--- src/rtl/ring_arb_pkg.sv ---
// Shared types and width helpers for the ring token arbiter.
package ring_arb_pkg;

  typedef enum logic {
    IDLE  = 1'b0,
    GRANT = 1'b1
  } arb_state_t;

  function automatic int idx_width(input int n);
    return (n > 1) ? $clog2(n) : 1;
  endfunction

  function automatic int cnt_width(input int max_hold);
    return $clog2(max_hold + 1);
  endfunction

endpackage

--- src/rtl/ring_token_reg.sv ---
// One-hot token register: resets to requester 0, loads one-hot(idx+1 mod NUM_REQ).
module ring_token_reg
  import ring_arb_pkg::*;
#(
  parameter int NUM_REQ = 4,
  parameter int IW      = idx_width(NUM_REQ)
) (
  input  logic               CK,
  input  logic               RST,
  input  logic               load,
  input  logic [IW-1:0]      idx,
  output logic [NUM_REQ-1:0] token
);

  if (NUM_REQ == 1) begin : g_single
    assign token = 1'b1;
  end else begin : g_ring
    logic [NUM_REQ-1:0] token_nxt;

    always_comb begin
      token_nxt = '0;
      for (int i = 0; i < NUM_REQ; i++) begin
        if (IW'(i) == idx) token_nxt[(i + 1) % NUM_REQ] = 1'b1;
      end
    end

    always_ff @(posedge CK) begin
      if (!RST) token <= NUM_REQ'(1);
      else if (load) token <= token_nxt;
    end
  end

endmodule

--- src/rtl/ring_token_arbiter.sv ---
// Round-robin token arbiter with held grants; define RING_ARB_TIMEOUT_EN to
// force release after MAX_HOLD consecutive grant cycles.
//
// state | meaning
// IDLE  | no grant; search from token for a winner when EN=1
// GRANT | GNT held until the winner drops REQ (or hold limit)
module ring_token_arbiter
  import ring_arb_pkg::*;
#(
  parameter int NUM_REQ  = 4,
  parameter int MAX_HOLD = 255
) (
  input  logic                           CK,
  input  logic                           RST,
  input  logic                           EN,
  input  logic [NUM_REQ-1:0]             REQ,
  output logic [NUM_REQ-1:0]             GNT,
  output logic [idx_width(NUM_REQ)-1:0]  GNT_IDX,
  output logic                           BUSY,
  output logic                           TIMEOUT
);

  localparam int IW = idx_width(NUM_REQ);

  if (NUM_REQ < 1 || NUM_REQ > 32 || MAX_HOLD < 2 || MAX_HOLD > 65535) begin : g_bad_param
    $error("ring_token_arbiter: NUM_REQ or MAX_HOLD out of range");
  end

  arb_state_t         state, state_nxt;
  logic [NUM_REQ-1:0] token;
  logic [NUM_REQ-1:0] gnt_nxt;
  logic [IW-1:0]      idx_nxt;
  logic [IW-1:0]      tok_pos;
  logic [IW-1:0]      winner;
  logic               found;
  logic               tok_load;
  logic               limit_hit;

  ring_token_reg #(
    .NUM_REQ (NUM_REQ),
    .IW      (IW)
  ) u_token (
    .CK    (CK),
    .RST   (RST),
    .load  (tok_load),
    .idx   (GNT_IDX),
    .token (token)
  );

  always_comb begin
    tok_pos = '0;
    for (int i = 0; i < NUM_REQ; i++) begin
      if (token[i]) tok_pos = IW'(i);
    end
  end

  // Walk offsets from the far end down so the smallest offset from the token wins.
  always_comb begin
    found  = 1'b0;
    winner = '0;
    for (int i = NUM_REQ - 1; i >= 0; i--) begin
      if (REQ[(int'(tok_pos) + i) % NUM_REQ]) begin
        found  = 1'b1;
        winner = IW'((int'(tok_pos) + i) % NUM_REQ);
      end
    end
  end

  always_comb begin
    state_nxt = state;
    gnt_nxt   = GNT;
    idx_nxt   = GNT_IDX;
    tok_load  = 1'b0;
    case (state)
      IDLE: begin
        if (EN && found) begin
          state_nxt       = GRANT;
          gnt_nxt         = '0;
          gnt_nxt[winner] = 1'b1;
          idx_nxt         = winner;
        end
      end
      GRANT: begin
        if (!REQ[GNT_IDX] || limit_hit) begin
          state_nxt = IDLE;
          gnt_nxt   = '0;
          idx_nxt   = '0;
          tok_load  = 1'b1;
        end
      end
      default: state_nxt = IDLE;
    endcase
  end

  always_ff @(posedge CK) begin
    if (!RST) begin
      state   <= IDLE;
      GNT     <= '0;
      GNT_IDX <= '0;
    end else begin
      state   <= state_nxt;
      GNT     <= gnt_nxt;
      GNT_IDX <= idx_nxt;
    end
  end

  assign BUSY = (state == GRANT);

`ifdef RING_ARB_TIMEOUT_EN
  localparam int CW = cnt_width(MAX_HOLD);

  logic [CW-1:0] hold_cnt;
  logic          timeout_q;

  // hold_cnt equals (grant cycles so far - 1); the limit fires in the MAX_HOLD-th cycle.
  assign limit_hit = (hold_cnt == CW'(MAX_HOLD - 1));

  always_ff @(posedge CK) begin
    if (!RST) begin
      hold_cnt  <= '0;
      timeout_q <= 1'b0;
    end else begin
      hold_cnt  <= (state == GRANT) ? hold_cnt + CW'(1) : '0;
      timeout_q <= (state == GRANT) && REQ[GNT_IDX] && limit_hit;
    end
  end

  assign TIMEOUT = timeout_q;
`else
  assign limit_hit = 1'b0;
  assign TIMEOUT   = 1'b0;
`endif

endmodule

--- config.mk ---
export PLATFORM = asap7
export DESIGN_NAME = ring_token_arbiter
export DESIGN_NICKNAME = d
export VERILOG_FILES = /design/src/rtl/ring_arb_pkg.sv /design/src/rtl/ring_token_reg.sv /design/src/rtl/ring_token_arbiter.sv
export SDC_FILE = /design/constraint.sdc
export NUM_CORES = 1
export LEC_CHECK = 0
export BUFFER_PORTS_ARGS = -buffer_cell BUFx3_ASAP7_75t_R
export CAP_MARGIN = 20
export CORE_MARGIN = 2.5
export CORE_UTILIZATION = 53
export CORNER = BC
export CTS_CLUSTER_DIAMETER = 8
export DETAILED_ROUTE_END_ITERATION = 12
export PLACE_DENSITY_LB_ADDON = 0.12
export SLEW_MARGIN = 10
export SYNTH_ARGS = -nofsm -noshare
export SYNTH_HDL_FRONTEND = slang
export SYNTH_HIERARCHICAL = 1
export SYNTH_MINIMUM_KEEP_SIZE = 0
export SYNTH_SLANG_ARGS = --single-unit
--- constraint.sdc ---
# times in ps, capacitances in fF
create_clock -name CK -period 616 [get_ports CK]
set_input_delay 123.2 -clock CK [delete_from_list [all_inputs] [get_ports CK]]
set_output_delay 123.2 -clock CK [all_outputs]
set_load 2 [all_outputs]
==> results.json, run 1 <==
{
  "slew_headroom": 0.864,
  "clk_latency_ps": 29,
  "drive_above_1_share": 0.340,
  "drtIter0Drc": 22,
  "max_cap_viol_count": 0,
  "synth_warnings": 33,
  "setup_violations": 0,
  "grt_use_total": 0.0280,
  "dieWidth_um": 9.36,
  "root_buffer": "BUFx2",
  "peakVddDrop_v": 0.00134,
  "syn-instance-count": 92,
  "grt_pass1_wl_um": 320,
  "ios": 15,
  "switching_share": 0.308,
  "die_h_um": 9.36,
  "min_period_ps": 254,
  "setup_tns_ps": 0,
  "finalCritPeriodShare": 0.413,
  "postCtsHoldBufs": 0,
  "timing.final.ws_setup_ps": 362,
  "clkPwrFrac": 0.273,
  "grt_pass1_vias": 736,
  "vias_per_cell": 6.05,
  "fin_nets": 114,
  "status": "complete, no violations",
  "routedWlPerCell_um": 1.46,
  "path_clk_slew_ps": 15,
  "cp.required_ps": 643,
  "io_buffers": 13,
  "cp-start-kind": "primary input",
  "rsz0062_at_grt": "no",
  "maxSlewViolCount": 0,
  "syn-cell-area_um2": 10.1,
  "p_seq_frac": 0.404,
  "cts_buffer_depth": 2,
  "cts-htree-levels": 1,
  "fmax_mhz": 3930,
  "end_kind": "flop",
  "initial_utilization": 0.582,
  "drc": 0,
  "p_int_uw": 48.7,
  "dp_hpwl_um": 169,
  "hold_class": "flop to flop",
  "finalHoldViolCount": 0,
  "comb_power_share": 0.323,
  "dieArea_um2": 87.5,
  "worst_pin_slew_ps": 43.6,
  "pre_cts_slack_ps": 328,
  "gp_congestion": 0.489,
  "synth_fp_nets": 99,
  "gr-total-overflow": 0,
  "n_antenna_cell": 0,
  "clock_sinks": 10,
  "grt_max_degree": 13,
  "p_switching_uw": 21.7,
  "vias": 823,
  "ant_nets": 0,
  "worstPathMaxFanout": 7,
  "cts_buffers": 3,
  "cts_resized": 0,
  "postCtsSetupRepairBufs": 0,
  "arrival_ps": 281,
  "finalWirelength_um": 199,
  "area_growth_pct": 19.7,
  "cts_tree": "done",
  "path_class": "primary input to flop",
  "power_leakage_nw": 7.53,
  "avgSynthCellArea_um2": 0.109,
  "skew_ps": 1.64,
  "firstDrtPassIters": 3,
  "core_area_um2": 17.3,
  "num_rows": 15,
  "powerDensity_nw_per_um2": 5850
}
==> per-layer routing <==
layer	up-vias	track usage	wire length [um]
M6	0	0	0
M2	426	0.0549	76
M4	13	0.0194	23
M1	339	-	-
M7	-	0	0
M3	45	0.0547	93
M5	0	0.00749	6
==> cell type report <==
class,instances,area [um2]
Multi-Input combinational cell,57,5.82
Fill cell,112,5.23
Sequential cell,10,2.92
Timing Repair Buffer,13,1.14
Inverter,21,0.919
Tap cell,30,0.875
Clock buffer,4,0.335
Tie cell,1,0.0437
==> power groups by stage <==
stage / clock network [mW] / logic [mW] / registers [mW]
CTS: 0.0194 / 0.0228 / 0.0284
detailed placement: 0 / 0.0227 / 0.0293
global route: 0.0201 / 0.0238 / 0.0285
global placement: 0 / 0.0226 / 0.0293
floorplan: 0 / 0.0177 / 0.0292
finish: 0.0192 / 0.0227 / 0.0284
==> sequential cells by signal, summed over array words and instances (netlist names) <==
name	count
GNT_IDX	2
u_token/token	3
BUSY	1
GNT	4
==> worst max-delay path, stage by stage <==
cell,delay [ps]
BUFx3,14
INVx1,9
OR3x1,22
OA211x2,26
OR3x1,26
AND4x1,16
AO21x1,19
AO32x1,23
==> placed cells by master, fill, tap and decap left out, drive strengths merged <==
cell and n:
AND2 4, NOR2 7, DFFHQN 10, OA21 6, AO32 6, INV 21, AOI21 1, OAI21 1
BUF 17, OAI22 1, OR2 1, NAND2 6, OR4 1, TIELO 1, OA211 6, AO21 8
OR3 3, AND4 2, OA31 1, AND3 3
==> metrics by stage <==
step	power, mW	hold slack, ps	util	std cells	area [um2]
after floorplan	0.0469	44.9	-	92	10.1
after global placement	0.0519	46.0	0.678	132	11.7
after detailed placement	0.0520	46.0	0.678	132	11.7
after CTS	0.0707	46.3	0.697	136	12.0
after global routing	0.0724	47.4	0.697	136	12.0
final	0.0704	46.4	0.697	136	12.0
==> path summary, 6_finish.rpt <==
| check | cells after the start | slack (ps) | to | start |
|---|---|---|---|---|
| worst max-delay path | 8 | 362 | GNT[3] | REQ[3] |
| worst min-delay path | 2 | 46 | GNT[2] | GNT[2] |
| worst max register to register | 8 | 389 | GNT[3] | u_token/token[3] |
| worst min register to register | 2 | 46 | GNT[2] | GNT[2] |
No activity file was read; power rests on OpenSTA's default activity.
==> run 2: changes to the inputs <==
- ABC_AREA: not set -> 1
- CORE_UTILIZATION: 53 -> 52
- clock period: 616 -> 210 ps (I/O delays scaled with it)
==> run 2 against run 1 <==
Cell count up 43%. Via count up 32%. Register-to-register slack worse by 380 ps. Hold slack worse by 20 ps. Die area up 21%. First-iteration DRC count down 95%. Combinational power rose to 5.2 times the previous value. Count of clock-buffer cells in the layout down 1. Critical path depth up 3. Clock skew down 0.27 ps.
==> results.json, run 2 <==
{
  "finalWirelength_um": 282,
  "cts_resized": 0,
  "drive_above_1_share": 0.327,
  "core_area_um2": 25.5,
  "r2r-end": "GNT[0]",
  "hold_class": "primary input to flop",
  "cts_buffers": 3,
  "slew_headroom": 0.854,
  "skew_ps": 1.38,
  "pre_cts_slack_ps": 6.91,
  "grt_max_degree": 12,
  "regMostFlops": "GNT",
  "cts_tree": "done",
  "min_period_ps": 202,
  "cpMaxStageDelayCell": "DFFHQNx1",
  "gr-total-overflow": 0,
  "postPlaceCellArea_um2": 17.0,
  "hold_start": "RST",
  "clk_latency_ps": 28,
  "power_uw": 244,
  "grt_use_total": 0.0341,
  "syn-cell-area_um2": 14.6,
  "status": "complete, no violations",
  "largest_reg_flops": 4,
  "n_antenna_cell": 0,
  "fin_nets": 168,
  "dp_hpwl_um": 242,
  "die_h_um": 10.3,
  "end_kind": "flop",
  "finalCritPeriodShare": 0.963,
  "timing.final.ws_setup_ps": 7.72,
  "cp.required_ps": 229,
  "max_cap_viol_count": 0,
  "maxSlewViolCount": 0,
  "initial_utilization": 0.573,
  "powerDensity_nw_per_um2": 13800,
  "cts-htree-levels": 1,
  "finalHoldViolCount": 0,
  "area_growth_pct": 21.2,
  "cpPeakStageDelay_ps": 39,
  "avgSynthCellArea_um2": 0.109,
  "io_buffers": 13,
  "ant_nets": 0,
  "path_clk_slew_ps": 14,
  "drtIter0Drc": 1,
  "final_cell_mix": "24 x NAND2x1, 23 x BUFx3, 21 x AOI21x1, 18 x INVx1, 14 x NOR2x1",
  "reg.largest.list": "GNT (4), u_token/token (3), GNT_IDX (2)",
  "ios": 15,
  "power_leakage_nw": 11.7,
  "vias": 1087,
  "grt_pass1_vias": 1094,
  "root_buffer": "BUFx2",
  "crit_chain": "INVx2 -> INVx3 -> AOI21x1 -> NOR2x1 -> NOR2x1 -> AOI21x1 -> INVx2 -> OAI21x1 -> NOR2x1 -> OAI21x1 -> AOI21x1",
  "path_class": "flop to flop",
  "drc": 0,
  "synth_fp_nets": 141,
  "gp_congestion": 0.500,
  "fmax_mhz": 4940,
  "dieArea_um2": 106,
  "r2r_cells": 11,
  "firstDrtPassIters": 2,
  "layout_commonest_cell": "NAND2x1",
  "dieWidth_um": 10.3,
  "clock_sinks": 10,
  "grt_pass1_wl_um": 488,
  "num_rows": 18,
  "cp-start-kind": "flop",
  "r2r_slack_ps": 8,
  "routedWlPerCell_um": 1.45,
  "reg2reg_from": "u_token/token[2]",
  "setup_violations": 0,
  "cts_buffer_depth": 2,
  "arrival_ps": 221,
  "syn-instance-count": 134,
  "peakVddDrop_v": 0.00433,
  "postLayoutCellArea_um2": 17.7,
  "worstPathMaxFanout": 6,
  "hold_depth": 2,
  "synth_warnings": 33,
  "worst_pin_slew_ps": 46.7,
  "fill_cells": 149,
  "min_to": "GNT_IDX[1]",
  "vias_per_cell": 5.57
}
-- run 2: metal layers --
layer / GRT usage / up-vias / routed length [um] / share of wire
M6: 0 / 0 / 0 / 0
M4: 0.0185 / 11 / 27 / 0.096
M3: 0.0708 / 44 / 142 / 0.50
M5: 0.0116 / 0 / 10 / 0.035
M2: 0.0642 / 566 / 102 / 0.36
M7: 0 / - / 0 / 0
M1: - / 466 / - / -
-- run 2: through the flow --
stage	util	cells	TNS, ps	hold slack [ps]
6_report	0.695	195	0	26.9
5_1_grt	0.695	195	-5.12	25.9
4_1_cts	0.678	190	0	26.6
3_5_place_dp	0.669	187	0	48.9
3_3_place_gp	0.669	187	0	48.2
2_1_floorplan	-	134	0	42.2
-- run 2: cell type report --
class | instances | area, um2 | share of cell area
Multi-Input combinational cell | 93 | 9.86 | 0.557
Sequential cell | 10 | 2.92 | 0.165
Timing Repair Buffer | 24 | 2.16 | 0.122
Inverter | 28 | 1.44 | 0.0816
Tap cell | 36 | 1.05 | 0.0594
Clock buffer | 3 | 0.219 | 0.0124
Tie cell | 1 | 0.0437 | 0.00247
-- run 2: what timing repair did --
action	4_1_cts	5_1_grt
setup buffers	0	5
endpoints found under the setup margin	0	2
hold buffers	0	0
-- run 2: how the worst max path moves through the flow --
| stage | start | end | slack (ps) |
|---|---|---|---|
| floorplan | GNT_IDX[0] | GNT_IDX[1] | 13 |
| global placement | u_token/token[3] | GNT_IDX[0] | 9 |
| detailed placement | u_token/token[3] | GNT_IDX[0] | 7 |
| CTS | u_token/token[3] | GNT[3] | 7 |
| global route | u_token/token[2] | GNT[3] | -2 |
| finish | u_token/token[2] | GNT[0] | 8 |
-- run 2: where the power goes --
group	leakage [nW]	switching [mW]	internal, mW	total [mW]
Clock	0.130	0.0233	0.0193	0.0425
Sequential	1.64	0.00350	0.0795	0.0830
Combinational	9.92	0.0733	0.0452	0.119
Total	11.7	0.100	0.144	0.244
-- run 2: worst max-delay path: cells and delay by family, from the launching register on --
kind            cells  cell delay, ps
compound gates      5              70
simple gates        3              49
flops               1              39
buf+inv             3              32
==> run 3: changes to the inputs <==
- BUFFER_PORTS_ARGS: -buffer_cell BUFx3_ASAP7_75t_R -> not set
- CORE_UTILIZATION: 52 -> 53
- DONT_BUFFER_PORTS: not set -> 1
==> run 3 against run 2 <==
First-iteration DRC count grew to 13 times the previous value. Combinational power down 13%. Critical path depth rose by 1. Count of clock-buffer cells in the layout is 1 higher. Power shrank 0.27%.
==> results.json, run 3 (synthesis gave the netlist of run 2 again) <==
{
  "status": "complete, no violations",
  "drive_above_1_share": 0.252,
  "cts_resized": 0,
  "cpMaxStageDelayCell": "DFFHQNx1",
  "die_h_um": 10.2,
  "ff_latch_area_um2": 2.92,
  "power_leakage_nw": 10.4,
  "hold_start": "RST",
  "grt_pass1_vias": 1015,
  "drtIter0Drc": 13,
  "layout_commonest_cell": "NAND2x1",
  "peakVddDrop_v": 0.00438,
  "cts_tree": "done",
  "end_kind": "flop",
  "finalWirelength_um": 270,
  "slew_headroom": 0.844,
  "r2r_slack_ps": 0.9,
  "fin_cells": 179,
  "grt_use_total": 0.0332,
  "crit_top_cell": "AOI21x1",
  "num_rows": 18,
  "core_area_um2": 25.2,
  "worstPathMaxFanout": 6,
  "dieArea_um2": 105,
  "r2r_cells": 12,
  "fmax_mhz": 4780,
  "hold_ws_ps": 10.3,
  "worst_pin_slew_ps": 49.8,
  "ant_nets": 0,
  "arrival_ps": 228,
  "vias": 1048,
  "setup_violations": 0,
  "root_buffer": "BUFx2",
  "power_uw": 243,
  "skew_ps": 1.50,
  "clock_sinks": 10,
  "ios": 15,
  "crit_chain": "INVx2 -> INVx3 -> AOI21x1 -> BUFx3 -> NAND2x1 -> AOI21x1 -> NOR2x1 -> AOI21x1 -> NAND2x1 -> AOI21x1 -> NAND2x1 -> AOI21x1",
  "min_to": "GNT_IDX[1]",
  "rsz0062_at_grt": "yes",
  "dp_hpwl_um": 239,
  "drc": 0,
  "n_antenna_cell": 0,
  "reg2reg_from": "u_token/token[2]",
  "clk_latency_ps": 29,
  "largest_reg_flops": 4,
  "path_class": "flop to flop",
  "crit_buf_inv": 3,
  "postCtsHoldBufs": 0,
  "cts_buffers": 3,
  "powerDensity_nw_per_um2": 14900,
  "area_growth_pct": 11.8,
  "initial_utilization": 0.579,
  "gp_congestion": 0.512,
  "routedWlPerCell_um": 1.51,
  "vias_per_cell": 5.85,
  "io_buffers": 0,
  "post-route-util": 0.648,
  "finalHoldViolCount": 0,
  "postPlaceCellArea_um2": 15.8,
  "hold_depth": 1,
  "max_cap_viol_count": 0,
  "critPathTopFamily": "compound AO/OA/AOI/OAI gates",
  "postLayoutCellArea_um2": 16.3,
  "gr-total-overflow": 0,
  "fill_cells": 156,
  "grt_pass1_wl_um": 448,
  "reg.largest.list": "GNT (4), u_token/token (3), GNT_IDX (2)",
  "pre_cts_slack_ps": 4.91,
  "multi_input_area_um2": 9.86,
  "hold_class": "primary input to flop",
  "final_cell_mix": "24 x NAND2x1, 21 x AOI21x1, 18 x INVx1, 14 x NOR2x1, 11 x OAI21x1",
  "cts-htree-levels": 1,
  "placed_cells": 173,
  "cpPeakStageDelay_ps": 38,
  "regMostFlops": "GNT",
  "fin_nets": 151,
  "postCtsSetupRepairBufs": 0,
  "timing.final.ws_setup_ps": 0.865,
  "grt_max_degree": 12,
  "cp.required_ps": 229,
  "cts_buffer_depth": 2,
  "dieWidth_um": 10.2,
  "finalCritPeriodShare": 0.996,
  "firstDrtPassIters": 2,
  "r2r-end": "GNT[3]",
  "setup_tns_ps": 0,
  "cp-start-kind": "flop",
  "path_clk_slew_ps": 15,
  "min_period_ps": 209,
  "maxSlewViolCount": 0
}
## run 3: cell types whose count changed in the layout (fill, tap and decap cells not counted)
cell,previous run,this run
BUFx3,23,6
BUFx4f,0,1
## run 3: final cells by class
type,instances,area share
well taps,36,0.0643
flip-flops and latches,10,0.179
tie cells,1,0.00268
clock buffers,4,0.0206
inverters,28,0.0885
multi-input cells,93,0.604
repair buffers,7,0.0411
## run 3: where the power goes
part	internal, mW	leakage (nW)	switching (mW)	total [mW]
Combinational	0.0360	8.56	0.0682	0.104
Sequential	0.0794	1.64	0.00365	0.0830
Clock	0.0306	0.217	0.0256	0.0562
Total	0.146	10.4	0.0974	0.243
## run 3: routing by layer
metal	wire, um	up-vias	GRT usage	part of all wire
M7	0	-	0	0
M6	0	0	0	0
M5	6	0	0.00921	0.022
M4	35	8	0.0230	0.13
M3	133	42	0.0672	0.49
M2	94	564	0.0622	0.35
M1	-	434	-	-
## run 3: worst max path at each step
| stage | from | to | slack (ps) | depth (start not counted) |
|---|---|---|---|---|
| after floorplan | GNT_IDX[0] | GNT_IDX[1] | 13 | 8 |
| after CTS | u_token/token[2] | GNT[1] | 4 | 11 |
| after detailed placement | u_token/token[2] | GNT[1] | 5 | 11 |
| final | u_token/token[2] | GNT[3] | 0.9 | 12 |
| after global placement | u_token/token[2] | GNT_IDX[0] | 7 | 10 |
| after global routing | u_token/token[2] | GNT[3] | -6 | 12 |
